--- src/rtl/alu_pkg.sv ---
// ALU issue package: control codes, decoded alu_op encoding,
// issue packet layout and the issue buffer state encoding.
package alu_pkg;

    // Operand width carried in the issue packet.
    localparam int ISSUE_XLEN = 32;

    localparam logic [3:0] ALU_AND     = 4'b0000;
    localparam logic [3:0] ALU_OR      = 4'b0001;
    localparam logic [3:0] ALU_ADD     = 4'b0010;
    localparam logic [3:0] ALU_XOR     = 4'b0100;
    localparam logic [3:0] ALU_SUB     = 4'b0110;
    localparam logic [3:0] ALU_ILLEGAL = 4'b1111;

    typedef enum logic [1:0] {
        LDST   = 2'b00,
        BRANCH = 2'b01,
        RTYPE  = 2'b10,
        ITYPE  = 2'b11
    } alu_op_e;

    typedef enum logic [1:0] {
        ST_EMPTY = 2'b00,
        ST_ONE   = 2'b01,
        ST_FULL  = 2'b10
    } issue_state_e;

    typedef struct packed {
        logic [3:0]            control;
        logic [ISSUE_XLEN-1:0] in1;
        logic [ISSUE_XLEN-1:0] in2;
        logic                  is_branch;
        logic                  illegal;
    } issue_pkt_t;

endpackage

--- src/rtl/alu_ctrl_decode.sv ---
// Combinational ALU control decoder.
// In: alu_op_i, funct3_i, funct7_5_i. Out: control_o, is_branch_o, illegal_o.
module alu_ctrl_decode
    import alu_pkg::*;
(
    input  logic [1:0] alu_op_i,
    input  logic [2:0] funct3_i,
    input  logic       funct7_5_i,
    output logic [3:0] control_o,
    output logic       is_branch_o,
    output logic       illegal_o
);

    alu_op_e op;
    assign op = alu_op_e'(alu_op_i);

    always_comb begin
        control_o   = ALU_ADD;
        is_branch_o = 1'b0;
        illegal_o   = 1'b0;
        unique case (op)
            LDST: control_o = ALU_ADD;
            BRANCH: begin
                control_o   = ALU_SUB;
                is_branch_o = 1'b1;
            end
            RTYPE, ITYPE: begin
                unique case (funct3_i)
                    // funct7[5] selects SUB only for register forms;
                    // for immediates bit 30 is part of the immediate.
                    3'b000: control_o = (op == RTYPE && funct7_5_i)
                                        ? ALU_SUB : ALU_ADD;
                    3'b100: control_o = ALU_XOR;
                    3'b110: control_o = ALU_OR;
                    3'b111: control_o = ALU_AND;
                    default: begin
                        control_o = ALU_ILLEGAL;
                        illegal_o = 1'b1;
                    end
                endcase
            end
            default: begin
                control_o = ALU_ILLEGAL;
                illegal_o = 1'b1;
            end
        endcase
    end

endmodule

--- src/rtl/alu_issue_stage.sv ---
// ID/EX issue stage: decodes ALU control, selects operands and buffers
// them in a 2-entry head/skid queue. Ports: decode-side in_valid/in_ready
// with instruction fields, EX-side out_valid/out_ready with head packet.
module alu_issue_stage
    import alu_pkg::*;
#(
    // Must equal alu_pkg::ISSUE_XLEN; the packet is sized by the package.
    parameter int XLEN = ISSUE_XLEN
) (
    input  logic            clk,
    input  logic            rst,
    input  logic            flush,
    input  logic            in_valid,
    output logic            in_ready,
    input  logic [1:0]      alu_op,
    input  logic [2:0]      funct3,
    input  logic            funct7_5,
    input  logic            use_imm,
    input  logic [XLEN-1:0] rs1_data,
    input  logic [XLEN-1:0] rs2_data,
    input  logic [XLEN-1:0] imm,
    output logic            out_valid,
    input  logic            out_ready,
    output logic [3:0]      control_o,
    output logic [XLEN-1:0] in1_o,
    output logic [XLEN-1:0] in2_o,
    output logic            is_branch_o,
    output logic            illegal_o
);

    issue_state_e state_q, state_d;
    issue_pkt_t   head_q, head_d;
    issue_pkt_t   skid_q, skid_d;
    logic         rdy_q, rdy_d;

    issue_pkt_t   pkt_in;
    logic         accept;
    logic         pop;

    alu_ctrl_decode u_dec (
        .alu_op_i    (alu_op),
        .funct3_i    (funct3),
        .funct7_5_i  (funct7_5),
        .control_o   (pkt_in.control),
        .is_branch_o (pkt_in.is_branch),
        .illegal_o   (pkt_in.illegal)
    );

    assign pkt_in.in1 = rs1_data;
    assign pkt_in.in2 = use_imm ? imm : rs2_data;

    assign accept = in_valid && rdy_q;
    assign pop    = out_valid && out_ready;

    always_comb begin
        state_d = state_q;
        head_d  = head_q;
        skid_d  = skid_q;
        if (flush) begin
            state_d = ST_EMPTY;
        end else begin
            unique case (state_q)
                ST_EMPTY: begin
                    if (accept) begin
                        head_d  = pkt_in;
                        state_d = ST_ONE;
                    end
                end
                ST_ONE: begin
                    if (accept && !pop) begin
                        skid_d  = pkt_in;
                        state_d = ST_FULL;
                    end else if (accept && pop) begin
                        head_d = pkt_in;
                    end else if (pop) begin
                        state_d = ST_EMPTY;
                    end
                end
                ST_FULL: begin
                    if (pop) begin
                        head_d  = skid_q;
                        state_d = ST_ONE;
                    end
                end
                default: state_d = ST_EMPTY;
            endcase
        end
        // Ready is registered from the next state so decode never sees
        // a combinational path from out_ready.
        rdy_d = (state_d != ST_FULL);
    end

    always_ff @(posedge clk or posedge rst) begin
        if (rst) begin
            state_q <= ST_EMPTY;
            head_q  <= '0;
            skid_q  <= '0;
            rdy_q   <= 1'b0;
        end else begin
            state_q <= state_d;
            head_q  <= head_d;
            skid_q  <= skid_d;
            rdy_q   <= rdy_d;
        end
    end

    assign in_ready    = rdy_q;
    assign out_valid   = (state_q != ST_EMPTY);
    assign control_o   = head_q.control;
    assign in1_o       = head_q.in1;
    assign in2_o       = head_q.in2;
    assign is_branch_o = head_q.is_branch;
    assign illegal_o   = head_q.illegal;

endmodule

--- config.mk ---
export PLATFORM = asap7
export DESIGN_NAME = alu_issue_stage
export DESIGN_NICKNAME = d
export VERILOG_FILES = /design/src/rtl/alu_pkg.sv /design/src/rtl/alu_ctrl_decode.sv /design/src/rtl/alu_issue_stage.sv
export SDC_FILE = /design/constraint.sdc
export NUM_CORES = 1
export LEC_CHECK = 0
export BUFFER_PORTS_ARGS = -buffer_cell BUFx4_ASAP7_75t_R
export CAP_MARGIN = 20
export CORE_UTILIZATION = 40
export CORNER = WC
export DETAILED_ROUTE_END_ITERATION = 10
export PLACE_DENSITY = 0.69
export SLEW_MARGIN = 10
export SYNTH_ARGS = -nofsm -noshare
export SYNTH_HDL_FRONTEND = slang
export SYNTH_SLANG_ARGS = --single-unit
--- constraint.sdc ---
# times in ps, capacitances in fF
create_clock -name clk -period 966 [get_ports clk]
set_clock_uncertainty 5 [all_clocks]
set_input_delay 193.2 -clock clk [delete_from_list [all_inputs] [get_ports clk]]
set_output_delay 193.2 -clock clk [all_outputs]
set_load 2 [all_outputs]
# After elaboration in Yosys (flattened, before gate mapping)

Cells that the tools add are included.

Register bits after elaboration: 143
Bits in latches: 0
RAM bits: 0
ROM bits: 0
Input bits: 108
Output and inout bits: 72
Logic and storage cells: 60
Memories: 0

Add/sub/neg operators: 0
Multipliers: 0
Divide/modulo/power cells: 0
Magnitude comparators: 0
Equal/unequal tests: 13
Shifts and indexed selects: 0
Muxes and demuxes: 19
Bitwise logic cells: 1
Reductions and logical operators: 15

Operator list:

| kind                                                 | number |
|---|---|
| 2-to-1 mux 70 bit                                    | 4 |
| one-hot mux 70 bit (3 select lines)                  | 1 |
| 2-to-1 mux 32 bit                                    | 1 |
| one-hot mux 4 bit (4 select lines)                   | 1 |
| 2-to-1 mux 2 bit                                     | 6 |
| one-hot mux 4 bit (3 select lines)                   | 1 |
| != test 2 bit (second input constant)                | 5 |
| equality test 3 bit (second input constant)          | 3 |
| equality test 2 bit (second input constant)          | 3 |
| one-hot mux 2 bit (3 select lines)                   | 1 |
| AND reduction 6 bit                                  | 1 |
| logical AND 1 bit                                    | 5 |
| equality test 2 x 1 -> 1 bit (second input constant) | 2 |
| logical NOT 2 bit                                    | 2 |
| OR reduction 4 bit                                   | 1 |
| logical NOT 3 bit                                    | 1 |
| 2-to-1 mux 1 bit                                     | 3 |
| 2-to-1 mux 3 bit                                     | 1 |
| AND reduction 3 bit                                  | 1 |
| nonzero test 3 bit                                   | 1 |
| nonzero test 2 bit                                   | 1 |
| OR reduction 2 bit                                   | 1 |
| logical NOT 1 bit                                    | 1 |
| NOT 1 bit                                            | 1 |

# Depth between registers and ports, before layout

Gate-level depths: netlist of run 1.

Depth after elaboration: 8
Mapped depth: 8
Depth with buffers taken out: 4

# Modules after synthesis

Synthesis of run 1 repeated with hierarchy kept, for this count alone.

Cells, all modules: 837
Area, all modules: 115.546 um^2

By module, submodules not included:

| module          | times used | cells an instance | area an instance (um^2) | seq. area each (um^2) |
|---|---|---|---|---|
| alu_issue_stage | 1          | 824               | 114.351                 | 54.208 |
| alu_ctrl_decode | 1          | 13                | 1.196                   | 0.000 |

# Least setup slack after synthesis of run 1

Ideal clock, no wire load.

Path kind: input -> register
From: in out_ready
To: reg skid_q[34] in the netlist's numbering
Arrival time: 442.3 ps
Required time: 927.0 ps
Setup slack: 484.7 ps
Cell stages on the path: 7
Path buffers: 3
Cell sequence: OR2x2 -> OR5x1 -> BUFx3 -> BUFx12f -> BUFx12f -> NAND2x1 -> OA21x2

Longest elaborated chain between the ends: 4

Ends and longest elaborated chain:

| what                                 | RTL line               | source |
|---|---|---|
| start, declared                      | alu_issue_stage.sv:23  | `input logic out_ready,` |
| logical AND 1 bit                    | alu_issue_stage.sv:53  | `assign pop = out_valid && out_ready;` |
| logical NOT 1 bit                    | alu_issue_stage.sv:70  | `if (accept && !pop) begin` |
| logical AND 1 bit                    | alu_issue_stage.sv:70  |  |
| AND reduction 3 bit (no source line) | --                     |  |
| end signal, assigned                 | alu_issue_stage.sv:102 | `skid_q <= skid_d;` |
| end, declared                        | alu_issue_stage.sv:33  | `issue_pkt_t skid_q, skid_d;` |

Every way passes these cells.
A chain may end at the register's enable or synchronous reset.

# Worst setup path after layout of run 1

From: reg state_q[0]
To: reg rdy_q, in the netlist in_ready

Longest elaborated chain between the ends: 8

Ends and longest elaborated chain:

| what                                                         | RTL line                                     | source |
|---|---|---|
| start, declared                                              | alu_issue_stage.sv:31                        | `issue_state_e state_q, state_d;` |
| start signal, assigned                                       | alu_issue_stage.sv:100                       | `state_q <= state_d;` |
| nonzero test 2 bit                                           | alu_issue_stage.sv:108                       | `assign out_valid = (state_q != ST_EMPTY);` |
| logical AND 1 bit                                            | alu_issue_stage.sv:53                        |  |
| 2-to-1 mux 2 bit, or another cell as far along               | alu_issue_stage.sv:75                        | `end else if (pop) begin` |
| 2-to-1 mux 2 bit / logical AND 1 bit (equally long branches) | alu_issue_stage.sv:73, alu_issue_stage.sv:70 |  |
| 2-to-1 mux 2 bit                                             | alu_issue_stage.sv:70                        |  |
| one-hot mux 2 bit (3 select lines) *                         | alu_issue_stage.sv:62                        | `unique case (state_q)` |
| 2-to-1 mux 2 bit *                                           | alu_issue_stage.sv:59                        | `if (flush) begin` |
| via state_d[1]                                               | alu_issue_stage.sv:31                        |  |
| != test 2 bit *                                              | alu_issue_stage.sv:90                        | `rdy_d = (state_d != ST_FULL);` |
| via rdy_d                                                    | alu_issue_stage.sv:34                        | `logic rdy_q, rdy_d;` |
| end signal, assigned                                         | alu_issue_stage.sv:103                       | `rdy_q <= rdy_d;` |
| end, declared                                                | alu_issue_stage.sv:34                        |  |

Mark *: on every way through the listed nets, which the timed path passes. The rest lies on a longest branch.

==> results by group, run 1 <==
Synthesis
  • Synthesized flop and latch total: 141
  • Yosys warning count: 1
  • Top cell type's share of synthesized area: 46.4%
  • Synth area leader: DFFASRHQNx1
  • Avg Cell Area, Syn: 0.133 sq um
  • Post-Synthesis Cell Area: 115 sq um
  • XOR/XNOR Fraction of Synth Area: 0%
  • Area contributors post-synth: DFFASRHQNx1 (46%), AND3x1 (10%), AOI21x1 (10%)
  • Synthesized-area fraction occupied by adder cells: 0%
  • Top FF cell, synth: DFFASRHQNx1
  • Simple-gate share of the synthesized area: 19.6%
  • Register area share after synthesis: 46.4%
  • Mapped Cells: 863
  • Async set-reset flop share out of synthesis: 100%
  • Largest family of logic cells by synthesized area: compound AO/OA/AOI/OAI gates
  • Compound-gate portion of the synthesized area: 22.9%
  • Yosys cell types: 29

Clock tree
  • Hold_buf cts: 0
  • Clock H-tree levels: 4
  • CTS Root Cell: BUFx4
  • CTS clk-pin slew, worst paths: 23 ps
  • CTS buffer count: 17
  • TritonCTS clock tree: done
  • Skew-Pair Late Insertion Delay: 125 ps
  • Post-CTS Resized: 0
  • CTS sink count: 141
  • Max Root-Sink Buffers: 2
  • Post-CTS setup buffers: 0

Floorplan
  • Die Y: 19.0 um
  • Site row count: 62
  • Core area: 283 sq um
  • Die Wd: 19.0 um
  • Full die area: 360 sq um
  • Initial Util: 40.7%
  • IO Pins: 180

Critical path
  • Max FO, Critical Path: 72
  • WP data arrival: 718 ps
  • CP Class: reg -> reg
  • CP required: 1051 ps
  • CP Capture Type: register
  • CP startpoint kind: register

Timing
  • RSZ-0062 raised after global routing: no
  • Rel. slew slack: 18.2%
  • Final Cycle Share: 65.5%
  • Slew @ Worst Pin: 262 ps
  • Final Hold Viols: 0
  • Fin Setup TNS: 0 ps
  • Final setup margin: 333 ps
  • FMAX: 1580 MHz
  • Slew Limit Fails: 0
  • Min Tclk post-route: 633 ps
  • Final setup vio count: 0

Placement
  • Post-DP Area: 138 sq um
  • Inst Count DP: 1249
  • Final GP Congestion: 0.530
  • Post-DP HPWL: 1660 um
  • PortBufs: 179
  • Pre-CTS setup slack: 325 ps

Drt
  • Pre-Repair DR Iteration Count: 4
  • Post-route DRC: 0
  • Post-route ant nets: 0
  • Drt wl/cell: 1.96 um
  • Vias per cell: 6.56
  • Post-Route WL: 2510 um
  • Vias: 8400
  • Initial DRC count: 234

Final layout
  • Count of non-filler cells in the finished layout: 1280
  • Register area: 53.5 sq um
  • Finished Cell Area: 143 sq um
  • Share of cells above drive strength 1: 29.4%
  • Fillers: 1527
  • P&R area growth vs syn: 24.1%
  • Number of diodes: 0
  • Nets: 1252
  • Multi-input gate area: 48.9 sq um

Power and ir drop
  • Peak supply drop: 1.02 mV
  • Final Power: 0.000440 W
  • PwrDens: 3080 mW/mm^2
  • Leak Pwr: 1410 nW

Flow run
  • Max_cap viols: 0

GRT
  • Gr usage total: 8.65%
  • Overflow after GRT: 0
  • Largest net degree at the start of global routing: 88
  • Vias in the first global route: 7903
  • First-pass GRT wire length: 4050 um

Worst hold path
  • Min-delay worst type: reg -> reg

Outcome
  • Status: complete, no violations
## power by group
group	total [W]	leakage (nW)	internal [W]	switching, W
Combinational	0.000124	935	0.0000672	0.0000561
Sequential	0.000192	380	0.000171	0.0000209
Clock	0.000124	94.2	0.0000677	0.0000565
## per-layer routing
| layer | vias to the layer above | GRT usage (%) | routed length (um) |
|---|---|---|---|
| M7 | - | 0 | 0 |
| M6 | 0 | 0 | 0 |
| M5 | 0 | 2.78 | 110 |
| M4 | 109 | 2.95 | 255 |
| M3 | 535 | 15.8 | 1130 |
| M2 | 4543 | 21.3 | 1020 |
| M1 | 3213 | - | - |
## sequential cells by signal, summed over array words and instances (netlist names)
| signal | flops |
|---|---|
| skid_q | 69 |
| in1_o | 32 |
| in2_o | 32 |
| control_o | 4 |
| state_q | 2 |
| in_ready | 1 |
| is_branch_o | 1 |
## final cells by class
class	count	share of cell area, %
Tie cell	141	4.31
Tap cell	124	2.53
Sequential cell	141	37.4
Inverter	148	4.58
Clock buffer	19	2.60
Multi-Input combinational cell	504	34.2
Clock inverter	12	0.765
Timing Repair Buffer	191	13.6
## metrics by stage
step	hold WS, ps	util (%)
after floorplan	74.1	-
after global placement	76.7	48.8
after detailed placement	78.1	48.8
after CTS	77.9	50.5
after global routing	79.3	50.5
final	77.1	50.5
## worst paths after layout
path / start / endpoint / slack [ps] / cells after the start
max: state_q[0] / in_ready / 333 / 5
min: control_o[1] / control_o[1] / 77 / 1
max reg2reg: state_q[0] / in_ready / 333 / 5
min reg2reg: control_o[1] / control_o[1] / 77 / 1
max in group asynchronous: rst / skid_q[18] / 572 / 3
min in group asynchronous: rst / skid_q[37] / 118 / 2
## cells in the mapped netlist (all sizes together), types with 2 or more instances
master / n
OR5: 2
OR2: 2
AND2: 41
OA21: 69
AOI21: 100
NOR2: 2
AO21: 68
OA211: 2
INV: 148
AOI221: 2
NAND2: 68
AND3: 136
OAI21: 3
BUF: 69
DFFASRHQN: 141
## cells by family after synthesis
family	after synthesis
AOI/OAI and AO/OA	249
and+or+nand+nor	255
buffers and inverters	217
other	1
DFF	141
## cell usage in the layout, fill, tap and decap left out, types with 2 or more instances in the layout
cell type / Yosys / routed
DFFASRHQNx1: 141 / 141
OAI21x1: 3 / 3
AOI21x1: 100 / 100
INVx6: 0 / 3
TIEHIx1: 1 / 141
OA211x2: 2 / 2
INVx4: 0 / 5
AND3x1: 136 / 136
OR2x2: 2 / 2
INVx1: 148 / 146
BUFx10: 0 / 16
BUFx8: 0 / 2
BUFx2: 47 / 5
AND2x2: 41 / 41
BUFx6f: 1 / 2
OR5x1: 2 / 2
NAND2x1: 67 / 67
BUFx4: 0 / 180
AOI221x1: 2 / 2
AO21x1: 68 / 68
BUFx5: 0 / 4
OA21x2: 69 / 69
INVx3: 0 / 5
NOR2x1: 2 / 2
## worst max-delay path, cell delays in order (launching register included)
cell and delay, ps:
DFFASRHQNx1 117, BUFx5 101, NAND2x1 146, BUFx2 147, OAI21x1 38, INVx1 21
No activity file was read; power rests on OpenSTA's default activity.
==> inputs of run 2 (changes only) <==
--- a/config.mk
+++ b/config.mk
@@ -10,7 +10,7 @@
 export CORE_UTILIZATION = 40
 export CORNER = WC
 export DETAILED_ROUTE_END_ITERATION = 10
-export PLACE_DENSITY = 0.69
+export PLACE_DENSITY = 0.72
 export SLEW_MARGIN = 10
 export SYNTH_ARGS = -nofsm -noshare
 export SYNTH_HDL_FRONTEND = slang
==> constraint.sdc (replaced) <==
# times in ps, capacitances in fF
create_clock -name clk -period 542 [get_ports clk]
set_clock_uncertainty 5 [all_clocks]
set_input_delay 108.4 -clock clk [delete_from_list [all_inputs] [get_ports clk]]
set_output_delay 108.4 -clock clk [all_outputs]
set_load 2 [all_outputs]
==> run 2 against run 1 <==
Against the previous run: sequential power grew 78%; clock power grew 100%; final cell count up 0.70%; highest routed layer unchanged; wire length increased by 0.20%; core utilization is 0.61 points higher; die area unchanged; first-iteration DRC count is 15% lower; register-to-register slack got worse by 270 ps.
==> results by group, run 2 (synthesis results as in run 1) <==
Clock tree
  • Hold_buf cts: 0 (unchanged)
  • Post-CTS Resized: 0 (unchanged)
  • CTS buffer count: 17 (unchanged)
  • CTS clk-pin slew, worst paths: 23 ps (about the same)
  • CTS Root Cell: BUFx4 (unchanged)
  • Clock H-tree levels: 4 (unchanged)
  • Max Root-Sink Buffers: 2 (unchanged)
  • TritonCTS clock tree: done (unchanged)
  • Skew-Pair Late Insertion Delay: 124 ps (was 125 ps)
  • Post-CTS setup buffers: 0 (unchanged)
  • CTS sink count: 141 (unchanged)

Drt
  • Post-Route WL: 2520 um (was 2510 um)
  • Post-route ant nets: 0 (unchanged)
  • Drt wl/cell: 1.95 um (was 1.96 um)
  • Vias: 8474 (was 8400)
  • Post-route DRC: 0 (unchanged)
  • Initial DRC count: 199 (was 234)
  • Vias per cell: 6.57 (was 6.56)
  • Pre-Repair DR Iteration Count: 5 (was 4)

Power and ir drop
  • PwrDens: 5610 mW/mm^2 (was 3080 mW/mm^2)
  • Leak Pwr: 1450 nW (was 1410 nW)
  • Peak supply drop: 2.17 mV (was 1.02 mV)

Placement
  • PortBufs: 179 (unchanged)
  • Final GP Congestion: 0.536 (was 0.530)
  • Post-DP Area: 139 sq um (was 138 sq um)
  • Inst Count DP: 1257 (was 1249)
  • Post-DP HPWL: 1750 um (was 1660 um)

Timing
  • Slew @ Worst Pin: 249 ps (was 262 ps)
  • Min Tclk post-route: 517 ps
  • Final setup vio count: 0 (unchanged)
  • Final Cycle Share: 95.3%
  • RSZ-0062 raised after global routing: no (unchanged)
  • Final Hold Viols: 0 (unchanged)
  • Rel. slew slack: 22.1% (was 18.2%)
  • Fin Setup TNS: 0 ps (unchanged)
  • Slew Limit Fails: 0 (unchanged)
  • FMAX: 1940 MHz

Final layout
  • Most frequent cells in the layout: BUFx4 (180), INVx1 (146), DFFASRHQNx1 (141), TIEHIx1 (141), AND3x1 (136) (unchanged)
  • P&R area growth vs syn: 25.7% (was 24.1%)
  • Register area: 53.5 sq um (unchanged)
  • Nets: 1260 (was 1252)
  • Top reg by flops: skid_q (unchanged)
  • Multi-input gate area: 48.9 sq um (unchanged)
  • Max reg flops: 69 (unchanged)
  • Fillers: 1494 (was 1527)
  • Finished Cell Area: 145 sq um (was 143 sq um)
  • Number of diodes: 0 (unchanged)
  • Share of cells above drive strength 1: 30.0% (was 29.4%)
  • Count of non-filler cells in the finished layout: 1289 (was 1280)
  • Most common cell after layout, fill and taps aside: BUFx4 (unchanged)

Critical path
  • R2r startpoint: state_q[0] (unchanged)
  • CP Capture Type: primary output (was register)
  • CP required: 429 ps (was 1051 ps)
  • R2R depth: 6 (was 5)
  • WP data arrival: 403 ps (was 718 ps)
  • Max FO, Critical Path: 17 (was 72)
  • R2r setup slk: 60 ps (was 333 ps)
  • CP Class: reg -> out (was reg -> reg)
  • CP startpoint kind: register (unchanged)
  • FF-to-FF End: in2_o[25] (was in_ready)

GRT
  • First-pass GRT wire length: 4060 um (was 4050 um)
  • Overflow after GRT: 0 (unchanged)
  • Gr usage total: 8.69% (was 8.65%)
  • Vias in the first global route: 8012 (was 7903)
  • Largest net degree at the start of global routing: 78 (was 88)

Floorplan
  • Die Wd: 19.0 um (unchanged)
  • Site row count: 62 (unchanged)
  • Full die area: 360 sq um (unchanged)
  • Initial Util: 40.7% (unchanged)
  • Core area: 283 sq um (unchanged)
  • Die Y: 19.0 um (unchanged)
  • IO Pins: 180 (unchanged)

Worst hold path
  • Worst hold endpoint: skid_q[58] (was control_o[1])
  • Hold path cells: 2 (was 1)
  • Worst hold start: rs1_data[24] (was control_o[1])
  • Min-delay worst type: in -> reg (was reg -> reg)

Outcome
  • Status: complete, no violations (unchanged)

Flow run
  • Max_cap viols: 0 (unchanged)
run 2: cell count changes in the layout (fill, tap and decap cells not counted), sizes merged:
cell  previous run  this run
BUF            210       225
INV            160       154
run 2: worst max path at each step:
stage | from | end | slack (ps)
5_1_grt | state_q[0] | out_valid | 5
2_1_floorplan | rst | control_o[0] | 107
3_5_place_dp | out_ready | in2_o[25] | 57
4_1_cts | state_q[0] | out_valid | 19
6_report | state_q[0] | out_valid | 25
3_3_place_gp | out_ready | in2_o[25] | 63
run 2: layout make-up:
type	instances	share of cell area, %
timing repair buffer	199	14.1
multi-input combinational	504	33.8
clock buffer	26	3.48
sequential	141	36.9
clock inverter	6	0.363
tie	141	4.26
tap	124	2.50
inverter	148	4.54
run 2: routing by layer:
layer | part of all wire [%] | routed length (um) | global-route usage, % | up-vias
M5 | 4.8 | 121 | 3.18 | 0
M7 | 0 | 0 | 0 | -
M2 | 37 | 936 | 20.0 | 4587
M4 | 11 | 282 | 3.27 | 112
M3 | 47 | 1180 | 16.4 | 545
M1 | - | - | - | 3230
M6 | 0 | 0 | 0 | 0
run 2: worst max-delay path, cell delays in order, from the launching register on:
cell and delay (ps):
DFFASRHQNx1 121, BUFx2 79, NAND2x1 34, BUFx4 46
run 2: through the flow:
stage | hold WS, ps | power (W) | util (%) | worst slack [ps]
6_report | 25.6 | 0.000812 | 51.2 | 25.3
5_1_grt | 17.4 | 0.000839 | 51.2 | 5.47
4_1_cts | 22.7 | 0.000816 | 51.2 | 19.0
3_5_place_dp | 78.0 | 0.000569 | 49.2 | 56.9
3_3_place_gp | 76.7 | 0.000566 | 49.2 | 63.0
2_1_floorplan | 74.1 | 0.000493 | - | 107
run 2: power by group:
part | internal (W) | leakage (nW) | switching, W
clock network | 0.000153 | 111 | 0.0000957
logic | 0.000121 | 962 | 0.0000998
registers | 0.000304 | 380 | 0.0000381
==> inputs of run 3 (changes only) <==
--- a/config.mk
+++ b/config.mk
@@ -9,9 +9,12 @@
 export CAP_MARGIN = 20
 export CORE_UTILIZATION = 40
 export CORNER = WC
+export CTS_CLUSTER_DIAMETER = 20
 export DETAILED_ROUTE_END_ITERATION = 10
 export PLACE_DENSITY = 0.72
 export SLEW_MARGIN = 10
 export SYNTH_ARGS = -nofsm -noshare
 export SYNTH_HDL_FRONTEND = slang
+export SYNTH_HIERARCHICAL = 1
+export SYNTH_MINIMUM_KEEP_SIZE = 0
 export SYNTH_SLANG_ARGS = --single-unit
==> run 3 against run 2 <==
Against the previous run: combinational power grew 18%; final area grew 0.77%; non-clock buffer count grew 9; worst setup slack better by 21 ps; synthesized area rose by 0.30%; global-route usage is 0.25 points higher; clock-buffer cell count fell by 3; synthesized cell count is 3.0% lower; critical path depth up 2; final cell count fell by 1.5%; sequential share of layout area grew 0.24 points.
==> results by group, run 3 <==
GRT
  • Vias in the first global route: 8105 (was 8012)
  • Largest net degree at the start of global routing: 82 (was 78)
  • Overflow after GRT: 0 (unchanged)
  • Gr usage total: 8.94% (was 8.69%)
  • First-pass GRT wire length: 4200 um (was 4060 um)

Synthesis
  • Mapped Cells: 837 (was 863)
  • Register area share after synthesis: 46.9% (was 46.4%)
  • Top FF cell, synth: DFFASRHQNx1 (unchanged)
  • Post-synth top cells: INVx1 (152), DFFASRHQNx1 (143), OA21x2 (113) (was INVx1 (148), DFFASRHQNx1 (141), AND3x1 (136))
  • Most frequent cell after synthesis: INVx1 (unchanged)
  • Area contributors post-synth: DFFASRHQNx1 (47%), OA21x2 (10%), AO221x1 (8.8%) (was DFFASRHQNx1 (46%), AND3x1 (10%), AOI21x1 (10%))
  • Post-Synthesis Cell Area: 116 sq um (was 115 sq um)
  • Synth area leader: DFFASRHQNx1 (unchanged)
  • Synthesized flop and latch total: 143 (was 141)
  • Yosys warning count: 33 (was 1)
  • Avg Cell Area, Syn: 0.138 sq um (was 0.133 sq um)
  • Yosys cell types: 22 (was 29)
  • Top cell type's share of synthesized area: 46.9% (was 46.4%)
  • Async set-reset flop share out of synthesis: 100% (unchanged)

Clock tree
  • Skew-Pair Late Insertion Delay: 123 ps (was 124 ps)
  • Hold_buf cts: 0 (unchanged)
  • Post-CTS setup buffers: 0 (unchanged)
  • TritonCTS clock tree: done (unchanged)
  • Max Root-Sink Buffers: 2 (unchanged)
  • Clock H-tree levels: 4 (unchanged)
  • CTS Root Cell: BUFx4 (unchanged)
  • CTS clk-pin slew, worst paths: 22 ps (was 23 ps)
  • CTS buffer count: 17 (unchanged)
  • Post-CTS Resized: 0 (unchanged)
  • CTS sink count: 143 (was 141)

Final layout
  • Finished Cell Area: 146 sq um (was 145 sq um)
  • P&R area growth vs syn: 26.2% (was 25.7%)
  • Max reg flops: 70 (was 69)
  • Nets: 1242 (was 1260)
  • Top reg by flops: skid_q (unchanged)
  • Share of cells above drive strength 1: 34.3% (was 30.0%)
  • Fillers: 1523 (was 1494)
  • Register area: 54.2 sq um (was 53.5 sq um)
  • Multi-input gate area: 49.0 sq um (was 48.9 sq um)
  • Most common cell after layout, fill and taps aside: BUFx4 (unchanged)
  • Most frequent cells in the layout: BUFx4 (180), INVx1 (149), DFFASRHQNx1 (143), TIEHIx1 (143), OA21x2 (113) (was BUFx4 (180), INVx1 (146), DFFASRHQNx1 (141), TIEHIx1 (141), AND3x1 (136))
  • Number of diodes: 0 (unchanged)

Flow run
  • Max_cap viols: 0 (unchanged)

Placement
  • PortBufs: 179 (unchanged)
  • Final GP Congestion: 0.523 (was 0.536)
  • Pre-CTS setup slack: 38.2 ps (was 56.9 ps)
  • Post-DP Area: 141 sq um (was 139 sq um)
  • Post-DP HPWL: 1790 um (was 1750 um)

Drt
  • Pre-Repair DR Iteration Count: 4 (was 5)
  • Drt wl/cell: 2.06 um (was 1.95 um)
  • Vias: 8787 (was 8474)
  • Initial DRC count: 376 (was 199)
  • Vias per cell: 6.92 (was 6.57)
  • Post-route DRC: 0 (unchanged)
  • Post-Route WL: 2620 um (was 2520 um)
  • Post-route ant nets: 0 (unchanged)

Power and ir drop
  • Leak Pwr: 1410 nW (was 1450 nW)
  • PwrDens: 5730 mW/mm^2 (was 5610 mW/mm^2)
  • Peak supply drop: 1.83 mV (was 2.17 mV)

Critical path
  • WP data arrival: 580 ps (was 403 ps)
  • CP max stage delay: 126 ps (was 121 ps)
  • CP Capture Type: register (was primary output)
  • CP required: 626 ps (was 429 ps)
  • CP cell instances: BUFx3 -> OR5x1 -> BUFx2 -> NAND2x1 -> OA21x2 (was BUFx2 -> NAND2x1 -> BUFx4)
  • CP startpoint kind: register (unchanged)
  • Critical path buffers and inverters: 2 (unchanged)
  • Slowest stage cell, crit path: DFFASRHQNx1 (unchanged)
  • CP delay by family, top: simple AND/OR/NAND/NOR gates (was buffers and inverters)
  • CP Class: reg -> reg (was reg -> out)
  • Max FO, Critical Path: 16 (was 17)

Floorplan
  • Initial Util: 40.7% (about the same)
  • Die Y: 19.0 um (about the same)
  • Core area: 284 sq um (was 283 sq um)
  • IO Pins: 180 (unchanged)
  • Die Wd: 19.0 um (about the same)
  • Site row count: 62 (unchanged)
  • Full die area: 361 sq um (was 360 sq um)

Timing
  • Fin Setup TNS: 0 ps (unchanged)
  • Min Tclk post-route: 496 ps (was 517 ps)
  • RSZ-0062 raised after global routing: no (unchanged)
  • FMAX: 2020 MHz (was 1940 MHz)
  • Rel. slew slack: 31.0% (was 22.1%)
  • Final setup margin: 46.4 ps (was 25.3 ps)
  • Slew Limit Fails: 0 (unchanged)
  • Slew @ Worst Pin: 221 ps (was 249 ps)
  • Hold WS: 24.1 ps (was 25.6 ps)
  • Final Hold Viols: 0 (unchanged)
  • Final setup vio count: 0 (unchanged)
  • Final Cycle Share: 91.4% (was 95.3%)

Worst hold path
  • Min-delay worst type: in -> reg (unchanged)

Outcome
  • Status: complete, no violations (unchanged)
run 3: cell count changes in the layout (fill, tap and decap cells not counted), moves of 5 or more:
cell	delta
OA21x2	+44
AO221x1	+69
NAND2x1	+6
OAI21x1	+30
AND3x1	-65
AOI21x1	-68
AND2x2	-8
BUFx2	+6
BUFx3	+5
AO21x1	-35
run 3: area by class of cell:
class	count	share of cell area [%]
Tap cell	124	2.48
Inverter	152	4.64
Tie cell	143	4.29
Sequential cell	143	37.2
Clock buffer	23	2.96
Clock inverter	8	0.460
Timing Repair Buffer	208	14.4
Multi-Input combinational cell	469	33.6
run 3: logic make-up after synthesis:
| kind of cell | synth area share, % |
|---|---|
| AO/OA/AOI/OAI | 28.3 |
| buffers and inverters | 10.6 |
| flip-flops | 46.9 |
| other | 0.0379 |
| AND/OR/NAND/NOR | 14.1 |
run 3: per-layer routing:
metal	up-vias	wire (um)	part of all wire, %	GRT usage (%)
M7	-	0	0	0
M6	0	0	0	0
M3	638	1220	47	17.0
M4	105	290	11	3.18
M5	0	86	3.3	2.37
M2	4790	1020	39	21.5
M1	3254	-	-	-
run 3: path summary, 6_finish.rpt:
| path | from | endpoint | slack [ps] | cells after the start |
|---|---|---|---|---|
| min in group asynchronous | rst | in1_o[10] | 34 | 2 |
| min | flush | state_q[0] | 24 | 3 |
| max | state_q[0] | skid_q[44] | 46 | 5 |
| min reg2reg | skid_q[5] | skid_q[5] | 98 | 2 |
| max reg2reg | state_q[0] | skid_q[44] | 46 | 5 |
| max in group asynchronous | rst | in2_o[0] | 330 | 3 |
run 3: metrics by stage:
step	utilization, %	power (W)	instances
after floorplan	-	0.000531	979
after global placement	49.6	0.000608	1239
after detailed placement	49.6	0.000611	1239
after CTS	51.4	0.000840	1270
after global routing	51.4	0.000865	1270
final	51.4	0.000836	1270
run 3: where the power goes:
group / internal, W / leakage [nW] / switching (W) / total, W
logic: 0.000145 / 927 / 0.000114 / 0.000260
registers: 0.000311 / 386 / 0.0000357 / 0.000347
clock network: 0.000132 / 97.6 / 0.0000966 / 0.000229
run 3: worst reg2reg max path, stage by stage, from the launching register on:
cell and delay (ps):
DFFASRHQNx1 126, BUFx3 59, OR5x1 118, BUFx2 86, NAND2x1 33, OA21x2 36
